### config.mk
export PLATFORM = ihp-sg13g2
export DESIGN_NAME = mem_arbiter_flat
export DESIGN_NICKNAME = d
export VERILOG_FILES = /design/src/rtl/mem_arbiter_if.sv /design/src/rtl/mem_arbiter.sv /design/src/flat_wrapper.sv
export SDC_FILE = /design/constraint.sdc
export NUM_CORES = 1
export LEC_CHECK = 0
export BUFFER_PORTS_ARGS = -buffer_cell sg13g2_buf_1
export CAP_MARGIN = 20
export CORE_MARGIN = 20
export CORE_UTILIZATION = 51
export CTS_CLUSTER_DIAMETER = 30
export DETAILED_ROUTE_END_ITERATION = 10
export PLACE_DENSITY = 0.88
export RECOVER_POWER = 25
export REMOVE_ABC_BUFFERS = 1
export SLEW_MARGIN = 15
export SYNTH_ARGS = -nofsm -noshare
export SYNTH_HDL_FRONTEND = slang
export SYNTH_SLANG_ARGS = --single-unit
### constraint.sdc
create_clock -name iClk -period 5.6 [get_ports iClk]
set_input_delay 0.56 -clock iClk [delete_from_list [all_inputs] [get_ports iClk]]
set_output_delay 0.56 -clock iClk [all_outputs]
set_load 0.05 [all_outputs]
### src/rtl/mem_arbiter_if.sv
// rtl/mem_arbiter_if.sv - fetch/data requester and unified-memory signal bundle for mem_arbiter
interface mem_arbiter_if #(
    parameter int DATA_W = 32
);
    logic              iFetchReq;
    logic [DATA_W-1:0] iFetchAddr;
    logic              oFetchDone;
    logic [DATA_W-1:0] oFetchData;

    logic              iDataReq;
    logic              iDataWe;
    logic [DATA_W-1:0] iDataAddr;
    logic [DATA_W-1:0] iDataWData;
    logic              oDataDone;
    logic [DATA_W-1:0] oDataRData;

    logic [DATA_W-1:0] oMemAddr;
    logic [DATA_W-1:0] oMemWData;
    logic              oMemRead;
    logic              oMemWrite;
    logic [DATA_W-1:0] iMemRData;

    logic              oBusy;

    modport slave (
        input  iFetchReq, iFetchAddr,
        input  iDataReq, iDataWe, iDataAddr, iDataWData,
        input  iMemRData,
        output oFetchDone, oFetchData,
        output oDataDone, oDataRData,
        output oMemAddr, oMemWData, oMemRead, oMemWrite,
        output oBusy
    );

    modport master (
        output iFetchReq, iFetchAddr,
        output iDataReq, iDataWe, iDataAddr, iDataWData,
        output iMemRData,
        input  oFetchDone, oFetchData,
        input  oDataDone, oDataRData,
        input  oMemAddr, oMemWData, oMemRead, oMemWrite,
        input  oBusy
    );
endinterface

### src/rtl/mem_arbiter.sv
// rtl/mem_arbiter.sv - two-requester (fetch/data) round-robin arbiter onto one fixed-latency memory
module mem_arbiter #(
    parameter int WAIT_CYCLES = 2,
    parameter int DATA_W      = 32
) (
    input  logic         iClk,
    input  logic         iRst,
    mem_arbiter_if.slave bus
);
    typedef enum logic [1:0] {IDLE, ACCESS, RESP} stateT;

    localparam logic [3:0] WAIT_LOAD = 4'(WAIT_CYCLES - 1);

    stateT             state;
    stateT             stateNext;
    logic              lastGnt;
    logic [3:0]        waitCnt;
    logic [DATA_W-1:0] addrQ;
    logic [DATA_W-1:0] wdataQ;
    logic [DATA_W-1:0] rdataQ;
    logic              weQ;
    logic              ownerQ;
    logic              grant;
    logic              grantD;

    always_ff @(posedge iClk or posedge iRst) begin
        if (iRst) begin
            state <= IDLE;
        end else begin
            state <= stateNext;
        end
    end

    // On a tie, the requester that did not win last time gets the grant
    always_comb begin
        stateNext      = state;
        grant          = 1'b0;
        grantD         = 1'b0;
        bus.oMemRead   = 1'b0;
        bus.oMemWrite  = 1'b0;
        bus.oFetchDone = 1'b0;
        bus.oDataDone  = 1'b0;
        case (state)
            IDLE: begin
                grant  = bus.iFetchReq | bus.iDataReq;
                grantD = bus.iDataReq & (~bus.iFetchReq | ~lastGnt);
                if (grant) begin
                    stateNext = ACCESS;
                end
            end
            ACCESS: begin
                bus.oMemRead  = ~weQ;
                bus.oMemWrite = weQ;
                if (waitCnt == 4'd0) begin
                    stateNext = RESP;
                end
            end
            RESP: begin
                bus.oFetchDone = ~ownerQ;
                bus.oDataDone  = ownerQ;
                stateNext      = IDLE;
            end
            default: begin
                stateNext = IDLE;
            end
        endcase
    end

    always_ff @(posedge iClk or posedge iRst) begin
        if (iRst) begin
            lastGnt <= 1'b1;
            waitCnt <= 4'd0;
            addrQ   <= '0;
            wdataQ  <= '0;
            rdataQ  <= '0;
            weQ     <= 1'b0;
            ownerQ  <= 1'b0;
        end else begin
            if (state == IDLE && grant) begin
                addrQ   <= grantD ? bus.iDataAddr : bus.iFetchAddr;
                weQ     <= grantD & bus.iDataWe;
                ownerQ  <= grantD;
                lastGnt <= grantD;
                waitCnt <= WAIT_LOAD;
                if (grantD) begin
                    wdataQ <= bus.iDataWData;
                end
            end
            if (state == ACCESS) begin
                if (waitCnt == 4'd0) begin
                    // Stores leave the response register alone so oDataRData is unchanged
                    if (!weQ) begin
                        rdataQ <= bus.iMemRData;
                    end
                end else begin
                    waitCnt <= waitCnt - 4'd1;
                end
            end
        end
    end

    // Memory side is fed only from latched registers
    assign bus.oMemAddr   = addrQ;
    assign bus.oMemWData  = wdataQ;
    assign bus.oFetchData = rdataQ;
    assign bus.oDataRData = rdataQ;
    assign bus.oBusy      = (state != IDLE);
endmodule

### src/flat_wrapper.sv
// flat-port wrapper written by rule: the top's interface ports become plain ports
module mem_arbiter_flat 
#(
    parameter int WAIT_CYCLES = 2,
    parameter int DATA_W      = 32
)
  (iClk, iRst, bus_iFetchReq, bus_iFetchAddr, bus_iDataReq, bus_iDataWe, bus_iDataAddr, bus_iDataWData, bus_iMemRData, bus_oFetchDone, bus_oFetchData, bus_oDataDone, bus_oDataRData, bus_oMemAddr, bus_oMemWData, bus_oMemRead, bus_oMemWrite, bus_oBusy);
  mem_arbiter_if #(.DATA_W(DATA_W)) bus_i ();
  input  logic iClk;
  input  logic iRst;
  input wire logic [$bits(bus_i.iFetchReq)-1:0] bus_iFetchReq;
  input wire logic [$bits(bus_i.iFetchAddr)-1:0] bus_iFetchAddr;
  input wire logic [$bits(bus_i.iDataReq)-1:0] bus_iDataReq;
  input wire logic [$bits(bus_i.iDataWe)-1:0] bus_iDataWe;
  input wire logic [$bits(bus_i.iDataAddr)-1:0] bus_iDataAddr;
  input wire logic [$bits(bus_i.iDataWData)-1:0] bus_iDataWData;
  input wire logic [$bits(bus_i.iMemRData)-1:0] bus_iMemRData;
  output wire logic [$bits(bus_i.oFetchDone)-1:0] bus_oFetchDone;
  output wire logic [$bits(bus_i.oFetchData)-1:0] bus_oFetchData;
  output wire logic [$bits(bus_i.oDataDone)-1:0] bus_oDataDone;
  output wire logic [$bits(bus_i.oDataRData)-1:0] bus_oDataRData;
  output wire logic [$bits(bus_i.oMemAddr)-1:0] bus_oMemAddr;
  output wire logic [$bits(bus_i.oMemWData)-1:0] bus_oMemWData;
  output wire logic [$bits(bus_i.oMemRead)-1:0] bus_oMemRead;
  output wire logic [$bits(bus_i.oMemWrite)-1:0] bus_oMemWrite;
  output wire logic [$bits(bus_i.oBusy)-1:0] bus_oBusy;
  assign bus_i.iFetchReq = bus_iFetchReq;
  assign bus_i.iFetchAddr = bus_iFetchAddr;
  assign bus_i.iDataReq = bus_iDataReq;
  assign bus_i.iDataWe = bus_iDataWe;
  assign bus_i.iDataAddr = bus_iDataAddr;
  assign bus_i.iDataWData = bus_iDataWData;
  assign bus_i.iMemRData = bus_iMemRData;
  assign bus_oFetchDone = bus_i.oFetchDone;
  assign bus_oFetchData = bus_i.oFetchData;
  assign bus_oDataDone = bus_i.oDataDone;
  assign bus_oDataRData = bus_i.oDataRData;
  assign bus_oMemAddr = bus_i.oMemAddr;
  assign bus_oMemWData = bus_i.oMemWData;
  assign bus_oMemRead = bus_i.oMemRead;
  assign bus_oMemWrite = bus_i.oMemWrite;
  assign bus_oBusy = bus_i.oBusy;
  mem_arbiter #(.WAIT_CYCLES(WAIT_CYCLES), .DATA_W(DATA_W)) u_core (.iClk(iClk), .iRst(iRst), .bus(bus_i));
endmodule
==> results.json, run 1 <==
{
  "cp-end-kind": "flop",
  "power.density_nw_per_um2": 348,
  "setup_viol": 0,
  "crit_chain": "nand2b_1 -> nor4_1 -> buf_1 -> buf_1 -> mux2_1",
  "startpoint": "u_core.state[0]",
  "htreeDepth": 4,
  "r2r_cells": 5,
  "fmax_mhz": 525,
  "grt_pass1_wl_um": 34500,
  "crit_fanout": 8,
  "drive_above_1_share_pct": 2.89,
  "hpwl_um": 19000,
  "row_count": 33,
  "antenna_found_initial": 0,
  "cts_sinks": 105,
  "path_clk_slew_ps": 40,
  "areaGrowthSynthToFinish_pct": 26.2,
  "path_class": "flop to flop",
  "avgRoutedWirePerCell_um": 33.9,
  "grt_overflow": 0,
  "clk_latency_ps": 340,
  "required_ps": 5820,
  "synth_seq_cells": 105,
  "dieArea_um2": 28700,
  "cpPeakStageDelay_ps": 620,
  "relSlewSlack_pct": 72.1,
  "r2r_start": "u_core.state[0]",
  "track_usage_pct": 10.9,
  "path_buf_inv": 2,
  "p_leak_nw": 410,
  "min-delay-path-class": "flop to flop",
  "synth_area_per_cell_um2": 20.9,
  "grt_max_degree": 17,
  "postCtsHoldBufs": 0,
  "core_um2": 16100,
  "failed_checks": "max-fanout violations",
  "dpl-instance-area_um2": 10400,
  "yosysSeqAreaShare_pct": 60.3,
  "cts-resized-gates": 0,
  "period_share_pct": 34.0,
  "drv_fanout": 1,
  "timing.rr.end": "u_core.bus.oDataRData[26]",
  "gp_congestion": 0.617,
  "syn_inst": 409,
  "fin_area_um2": 10800,
  "status": "complete, but fails checks",
  "finalClockSkew_ps": 13.0,
  "rrSetupSlack_ps": 3700,
  "wl_um": 23500,
  "routed_via_density": 6.19,
  "cts_buffers": 17,
  "ant_nets": 0,
  "yosysUniqueCellTypes": 24,
  "cp_common_cell": "buf_1",
  "die-height_um": 169,
  "crit_family": "simple AND/OR/NAND/NOR gates",
  "hold_path_depth": 2,
  "netlist_area_um2": 8530,
  "cp-start-kind": "flop",
  "cap_violations": 0,
  "holdPathEnd": "u_core.waitCnt[3]",
  "boundaryPins": 266,
  "antenna_cells": 0,
  "vdd_drop_max_uv": 3880,
  "start_util_pct": 53.0,
  "hold_slack_ps": 316,
  "drtIter0Drc": 330,
  "route.detailed.drc": 0,
  "tightest_slew_ps": 700,
  "tns_ps": 0,
  "via_count": 4289,
  "io_buffer_count": 265,
  "cts_tree": "done",
  "rsz0062_at_grt": "false",
  "cts_buffer_depth": 2,
  "slew_violations": 0,
  "root_buffer": "buf_4",
  "grt_pass1_vias": 4585,
  "die_w_um": 169,
  "arrival_ps": 2120,
  "drt-pass1-iter-count": 5,
  "period_needed_ps": 1900,
  "cts_setup_buffers": 0,
  "timing_hold_violations_final": 0,
  "hp-start": "u_core.waitCnt[3]",
  "slowest_stage": "nor4_1",
  "finalNetCount": 821,
  "tap_cells": 0,
  "ys_warn_count": 1
}
## kinds of logic (layout without fill, tap and decap cells)
logic type	count (synthesis)	after routing	synth area share, %
AOI/OAI and AO/OA	45	45	4.85
buffers and inverters	74	358	6.91
DFF	105	105	60.3
muxes	64	64	13.6
and+or+nand+nor	121	121	14.3
## worst min-delay path, delay by kind of cell, from the launching register on
kind	cells	cell delay (ps)
AOI/OAI and AO/OA	2	90
DFF	1	190
## cells in the mapped netlist (all sizes together)
library cell / instances / area (um2)
o21ai: 40 / 363
a21o: 1 / 12.7
mux2: 64 / 1160
nor2: 8 / 58.1
nor2b: 3 / 27.2
inv: 5 / 27.2
and3: 1 / 12.7
nand4: 66 / 719
or2: 3 / 29.0
nor3: 1 / 9.07
a21oi: 3 / 27.2
nand3: 33 / 299
buf: 69 / 562
nor4: 1 / 21.8
nand2: 2 / 14.5
nand2b: 2 / 23.6
and2: 1 / 9.07
a22oi: 1 / 10.8
dfrbpq: 105 / 5140
## worst max path at each step
stage	endpoint	slack, ps	depth (start not counted)
5_1_grt	u_core.bus.oDataRData[26]	3530	5
4_1_cts	bus_oBusy	3930	3
6_report	u_core.bus.oDataRData[26]	3700	5
2_1_floorplan	bus_oBusy	2410	2
3_5_place_dp	u_core.bus.oMemWData[2]	3650	7
3_3_place_gp	u_core.bus.oMemWData[14]	3710	7
## layer usage
layer,vias to the layer above,global-route usage [%],wire (um)
Metal4,0,0.578,1040
Metal5,-,0,0
Metal3,174,17.5,11100
Metal2,1999,26.5,11300
Metal1,2116,-,-
## where the power goes
part,switching (mW),internal (mW),total (mW)
logic,1.22,0.453,1.67
clock network,0.181,0.219,0.400
registers,0.154,1.52,1.68
## through the flow
step	setup slack [ps]	std cells	power [mW]	util (%)
6_report	3700	693	3.75	66.9
5_1_grt	3530	693	3.89	66.9
4_1_cts	3930	693	3.76	67.0
3_5_place_dp	3650	669	3.34	64.3
3_3_place_gp	3710	669	3.30	64.3
2_1_floorplan	2410	340	2.88	-
## state kept, by name, indices dropped and copies added, names as in the netlist
name                   count
u_core.state               2
u_core.bus.oMemWData      32
u_core.lastGnt             1
u_core.ownerQ              1
u_core.bus.oDataRData     32
u_core.weQ                 1
u_core.bus.oMemAddr       32
u_core.waitCnt             4
## cell usage in the layout, fill, tap and decap left out
cell type  synthesis  layout
nand2_1            2       2
nor4_1             0       1
a22oi_1            1       1
nor3_1             1       1
nor2b_1            3       3
and3_1             1       1
nand4_1           66      66
or2_2              1       1
inv_1              5      12
o21ai_1           40      40
a21oi_1            3       3
buf_1             59     329
a21o_1             1       1
nor2_1             8       8
buf_4              0       1
nand2b_1           1       2
mux2_2             2       2
and2_1             1       1
or2_1              2       2
mux2_1            62      62
dfrbpq_1         105     105
nand3_1           33      33
buf_8              3      16
## area by class of cell
cell class              instances  area, um2
fillers                       723       5330
flip-flops and latches        105       5140
multi-input cells             230       2790
repair buffers                329       2390
clock buffers                  17        392
clock inverters                 7       38.1
inverters                       5       27.2
(Power assumes the default switching activity.)
==> inputs of run 2 (changes only) <==
CORE_UTILIZATION = 47   (was 51)
PLACE_DENSITY = 0.82   (was 0.88)
clock period = 1.9 ns   (was 5.6 ns; I/O delays follow)
==> run 2 against run 1 <==
The flow still finishes with violations (max-fanout violations). Critical path depth did not move. Sequential share of layout area fell by 0.16 points. Clock power rose to 2.9 times the previous value. Sequential power rose to 2.9 times the previous value. Die area rose by 6.5%. Setup slack got worse by 3300 ps.
==> results.json, run 2 (synthesis results as in run 1) <==
{
  "grt_max_degree": 17,
  "holdPathEnd": "u_core.bus.oDataRData[18]",
  "wl_um": 22600,
  "drv_fanout": 1,
  "tns_ps": 0,
  "vdd_drop_max_uv": 8000,
  "die-height_um": 175,
  "final_cells": 694,
  "antenna_cells": 0,
  "cts_setup_buffers": 0,
  "ant_nets": 0,
  "cts_tree": "done",
  "path_class": "flop to output pin",
  "row_count": 34,
  "timing_hold_violations_final": 0,
  "crit_fanout": 8,
  "r2r_start": "u_core.state[1]",
  "route.detailed.drc": 0,
  "hold_slack_ps": 40.0,
  "antenna_found_initial": 0,
  "period_share_pct": 81.4,
  "final_common_cell": "buf_1",
  "mostFrequentLayoutCells": "buf_1, dfrbpq_1, nand4_1, mux2_1, o21ai_1",
  "required_ps": 1710,
  "track_usage_pct": 9.73,
  "postCtsHoldBufs": 0,
  "place_inst": 670,
  "io_buffer_count": 265,
  "htreeDepth": 4,
  "crit_chain": "nor2_1 -> buf_1 -> inv_1 -> buf_2 -> buf_1",
  "cts-resized-gates": 0,
  "min-delay-path-class": "input port to flop",
  "setup_viol": 0,
  "r2r_cells": 5,
  "clk_latency_ps": 330,
  "fmax_mhz": 647,
  "grt_pass1_wl_um": 33500,
  "drtIter0Drc": 223,
  "hp-start": "bus_iMemRData[18]",
  "boundaryPins": 266,
  "finalClockSkew_ps": 2.43,
  "cap_violations": 0,
  "finalWorstSetupSlack_ps": 354,
  "grt_overflow": 0,
  "rrSetupSlack_ps": 400,
  "hpwl_um": 19300,
  "failed_checks": "max-fanout violations",
  "fin_area_um2": 10800,
  "regArea_um2": 5140,
  "utilization_pct": 62.6,
  "cp_num_cells": 5,
  "cpPeakStageDelay_ps": 210,
  "root_buffer": "buf_4",
  "slowest_stage": "buf_1",
  "dpl-instance-area_um2": 10400,
  "arrival_ps": 1360,
  "crit_family": "buffers and inverters",
  "slew_violations": 0,
  "tightest_slew_ps": 376,
  "cts_sinks": 105,
  "drt-pass1-iter-count": 4,
  "fillers": 842,
  "multiInputGateArea_um2": 2800,
  "start_util_pct": 49.4,
  "rsz0062_at_grt": "false",
  "grt_pass1_vias": 4503,
  "cp_common_cell": "buf_1",
  "cts_buffer_depth": 2,
  "die_w_um": 175,
  "cp-start-kind": "flop",
  "avgRoutedWirePerCell_um": 32.6,
  "core_um2": 17300,
  "status": "complete, but fails checks",
  "dp_slack_ps": 448,
  "dieArea_um2": 30500,
  "drive_above_1_share_pct": 4.03,
  "via_count": 4211,
  "cp-end-kind": "output pin",
  "finalNetCount": 822,
  "period_needed_ps": 1550,
  "cts_buffers": 17,
  "gp_congestion": 0.647,
  "areaGrowthSynthToFinish_pct": 26.7,
  "path_clk_slew_ps": 40,
  "p_leak_nw": 473,
  "hold_path_depth": 2,
  "power.density_nw_per_um2": 1020,
  "relSlewSlack_pct": 85.0,
  "timing.rr.end": "u_core.bus.oDataRData[30]",
  "routed_via_density": 6.07,
  "path_buf_inv": 4,
  "power.total_mw": 11.0,
  "tap_cells": 0
}
## run 2: per-layer routing
metal   wire length [um]  up-vias  share of wire (%)  global-route usage, %
Metal2             10400     2003                 46                   21.5
Metal5                12        -              0.053                      0
Metal1                 -     2122                  -                      -
Metal3             11800       84                 52                   17.8
Metal4               333        2                1.5                      0
## run 2: layout make-up
class | instances | area share, %
inverter | 5 | 0.252
clock buffer | 17 | 3.63
clock inverter | 7 | 0.352
multi-input combinational | 230 | 25.9
timing repair buffer | 330 | 22.3
sequential | 105 | 47.6
## run 2: power breakdown
part	switching (mW)	internal [mW]	total, mW
logic	3.60	1.35	4.96
registers	0.419	4.48	4.90
clock network	0.522	0.646	1.17
total	4.54	6.48	11.0
## run 2: worst max path at each step
stage / startpoint / to / slack [ps]
finish: u_core.state[0] / bus_oBusy / 350
global route: u_core.state[0] / bus_oBusy / 230
CTS: u_core.state[0] / bus_oBusy / 340
detailed placement: u_core.state[1] / u_core.bus.oDataRData[30] / 450
global placement: u_core.state[1] / u_core.bus.oDataRData[30] / 490
floorplan: u_core.state[0] / u_core.bus.oMemAddr[0] / -1180
## run 2: worst register-to-register path, stage by stage (launching register included)
cell and delay (ps):
dfrbpq_1 200, nand2b_1 210, nor4_2 390, buf_2 210, buf_2 170, mux2_2 210
==> inputs of run 3 (changes only) <==
CORE_UTILIZATION = 42   (was 47)
PLACE_DENSITY = 0.77   (was 0.82)
clock period = 1.29 ns   (was 1.9 ns; I/O delays follow)
==> run 3 against run 2 <==
The flow still finishes with violations (max-fanout violations). Total power up 60%. First-iteration DRC count up 41%. Combinational power up 53%. Via count up 4.4%. Sequential share of layout area down 3.3 points. Final cell count up 3.9%. Critical path depth up 1. Die area up 9.1%. Utilization down 4.2 points. Clock-buffer cell count unchanged. Global-route usage down 0.59 points. Critical path type is now flop to flop. Critical endpoint is now u_core.bus.oDataRData[10].
==> results.json, run 3 (synthesis results as in run 1) <==
{
  "status": "complete, but fails checks",
  "failed_checks": "max-fanout violations",
  "fillers": 973,
  "row_count": 37,
  "tap_cells": 0,
  "root_buffer": "buf_8",
  "power.density_nw_per_um2": 1520,
  "path_clk_slew_ps": 30,
  "antenna_cells": 0,
  "wl_um": 25000,
  "grt_overflow": 0,
  "tns_ps": 0,
  "setup_viol": 0,
  "drive_above_1_share_pct": 4.99,
  "path_class": "flop to flop",
  "hp-start": "bus_iMemRData[20]",
  "clk_latency_ps": 300,
  "grt_pass1_vias": 4472,
  "cts_sinks": 105,
  "dpl-instance-area_um2": 10500,
  "r2r_cells": 6,
  "via_count": 4398,
  "holdPathEnd": "u_core.bus.oDataRData[20]",
  "use_metal4_pct": 0.0674,
  "drtIter0Drc": 315,
  "cp_common_cell": "buf_8",
  "ant_nets": 0,
  "htreeDepth": 4,
  "finalNetCount": 849,
  "avgRoutedWirePerCell_um": 34.6,
  "die-height_um": 183,
  "io_buffer_count": 265,
  "drt-pass1-iter-count": 4,
  "finalClockSkew_ps": 8.52,
  "grt_use_metal2_pct": 21.1,
  "hpwl_um": 19200,
  "fmax_mhz": 829,
  "cp-start-kind": "flop",
  "timing.rr.end": "u_core.bus.oDataRData[10]",
  "slew_violations": 0,
  "required_ps": 1470,
  "cts_buffers": 17,
  "power.total_mw": 17.7,
  "final_common_cell": "buf_1",
  "route.detailed.drc": 0,
  "routed_via_density": 6.10,
  "dieArea_um2": 33300,
  "period_needed_ps": 1210,
  "cp-end-kind": "flop",
  "hold_path_depth": 2,
  "p_leak_nw": 607,
  "gp_congestion": 0.628,
  "crit_chain": "or2_2 -> nor4_2 -> buf_8 -> buf_8 -> buf_2 -> mux2_1",
  "grt_max_degree": 17,
  "cap_violations": 0,
  "cts_tree": "done",
  "r2r_start": "u_core.waitCnt[0]",
  "relSlewSlack_pct": 85.5,
  "regArea_um2": 5140,
  "cts_buffer_depth": 2,
  "mostFrequentLayoutCells": "buf_1, dfrbpq_1, nand4_1, mux2_1, o21ai_1",
  "top_usage_layer": "Metal2",
  "tightest_slew_ps": 363,
  "grt_util_metal3_pct": 16.0,
  "boundaryPins": 266,
  "timing_hold_violations_final": 0,
  "rrSetupSlack_ps": 80,
  "rsz0062_at_grt": "false",
  "areaGrowthSynthToFinish_pct": 36.0,
  "die_w_um": 183,
  "drv_fanout": 1,
  "min-delay-path-class": "input port to flop",
  "vdd_drop_max_uv": 12100,
  "core_um2": 19900,
  "place_inst": 678,
  "final_cells": 721,
  "grt_pass1_wl_um": 33900,
  "startpoint": "u_core.waitCnt[0]",
  "crit_fanout": 8,
  "cpPeakStageDelay_ps": 210,
  "track_usage_pct": 9.14,
  "start_util_pct": 43.0,
  "arrival_ps": 1380,
  "multiInputGateArea_um2": 2800,
  "slowest_stage": "dfrbpq_1",
  "period_share_pct": 93.5,
  "fin_area_um2": 11600,
  "antenna_found_initial": 0
}
==> run 3: changes by cell type in the layout (fill, tap and decap cells not counted), sizes merged <==
cell	previous run	this run
buf	347	357
dlygate4sd3	0	17
==> run 3: timing repair <==
item | 4_1_cts | 5_1_grt
setup endpoints to repair | 1 | 8
hold endpoints to repair | 3 | 14
gates resized for setup | 2 | 2
setup buffers | 0 | 2
hold buffers | 3 | 14
==> run 3: power by group <==
| part | switching, mW | internal, mW | total, mW |
|---|---|---|---|
| clock | 0.957 | 1.87 | 2.83 |
| sequential | 0.666 | 6.61 | 7.28 |
| combinational | 5.40 | 2.19 | 7.58 |
| total | 7.02 | 10.7 | 17.7 |
==> run 3: final cells by class <==
class / instances / share of cell area [%]
repair buffers: 357 / 24.5
flip-flops and latches: 105 / 44.3
multi-input cells: 230 / 24.1
clock buffers: 17 / 6.46
inverters: 5 / 0.250
clock inverters: 7 / 0.328
==> run 3: stage by stage <==
step	utilization [%]	hold slack, ps	setup WS [ps]
after floorplan	-	230	-1790
after global placement	53.1	275	112
after detailed placement	53.1	295	37.6
after CTS	57.3	0.153	13.6
after global routing	58.4	-3.70	3.74
final	58.4	20.0	83.5
==> run 3: worst max-delay path: cells and delay by family, from the launching register on <==
| family | cells | cell delay (ps) |
|---|---|---|
| buf+inv | 3 | 340 |
| flops | 1 | 210 |
| simple gates | 2 | 330 |
| mux | 1 | 200 |
==> run 3: worst max path at each step <==
stage / endpoint / slack, ps / cells past startpoint
2_1_floorplan: u_core.bus.oMemAddr[0] / -1790 / 4
5_1_grt: u_core.bus.oMemAddr[14] / 4 / 7
3_5_place_dp: u_core.bus.oMemAddr[31] / 40 / 7
6_report: u_core.bus.oDataRData[10] / 80 / 6
3_3_place_gp: u_core.bus.oMemAddr[31] / 110 / 7
4_1_cts: u_core.bus.oMemAddr[31] / 10 / 7
==> run 3: per-layer routing <==
metal   routed length [um]  vias up  part of all wire, %
Metal4                 970        0                  3.9
Metal2               11700     2080                   47
Metal3               12300      146                   49
Metal1                   -     2172                    -
Metal5                   0        -                    0
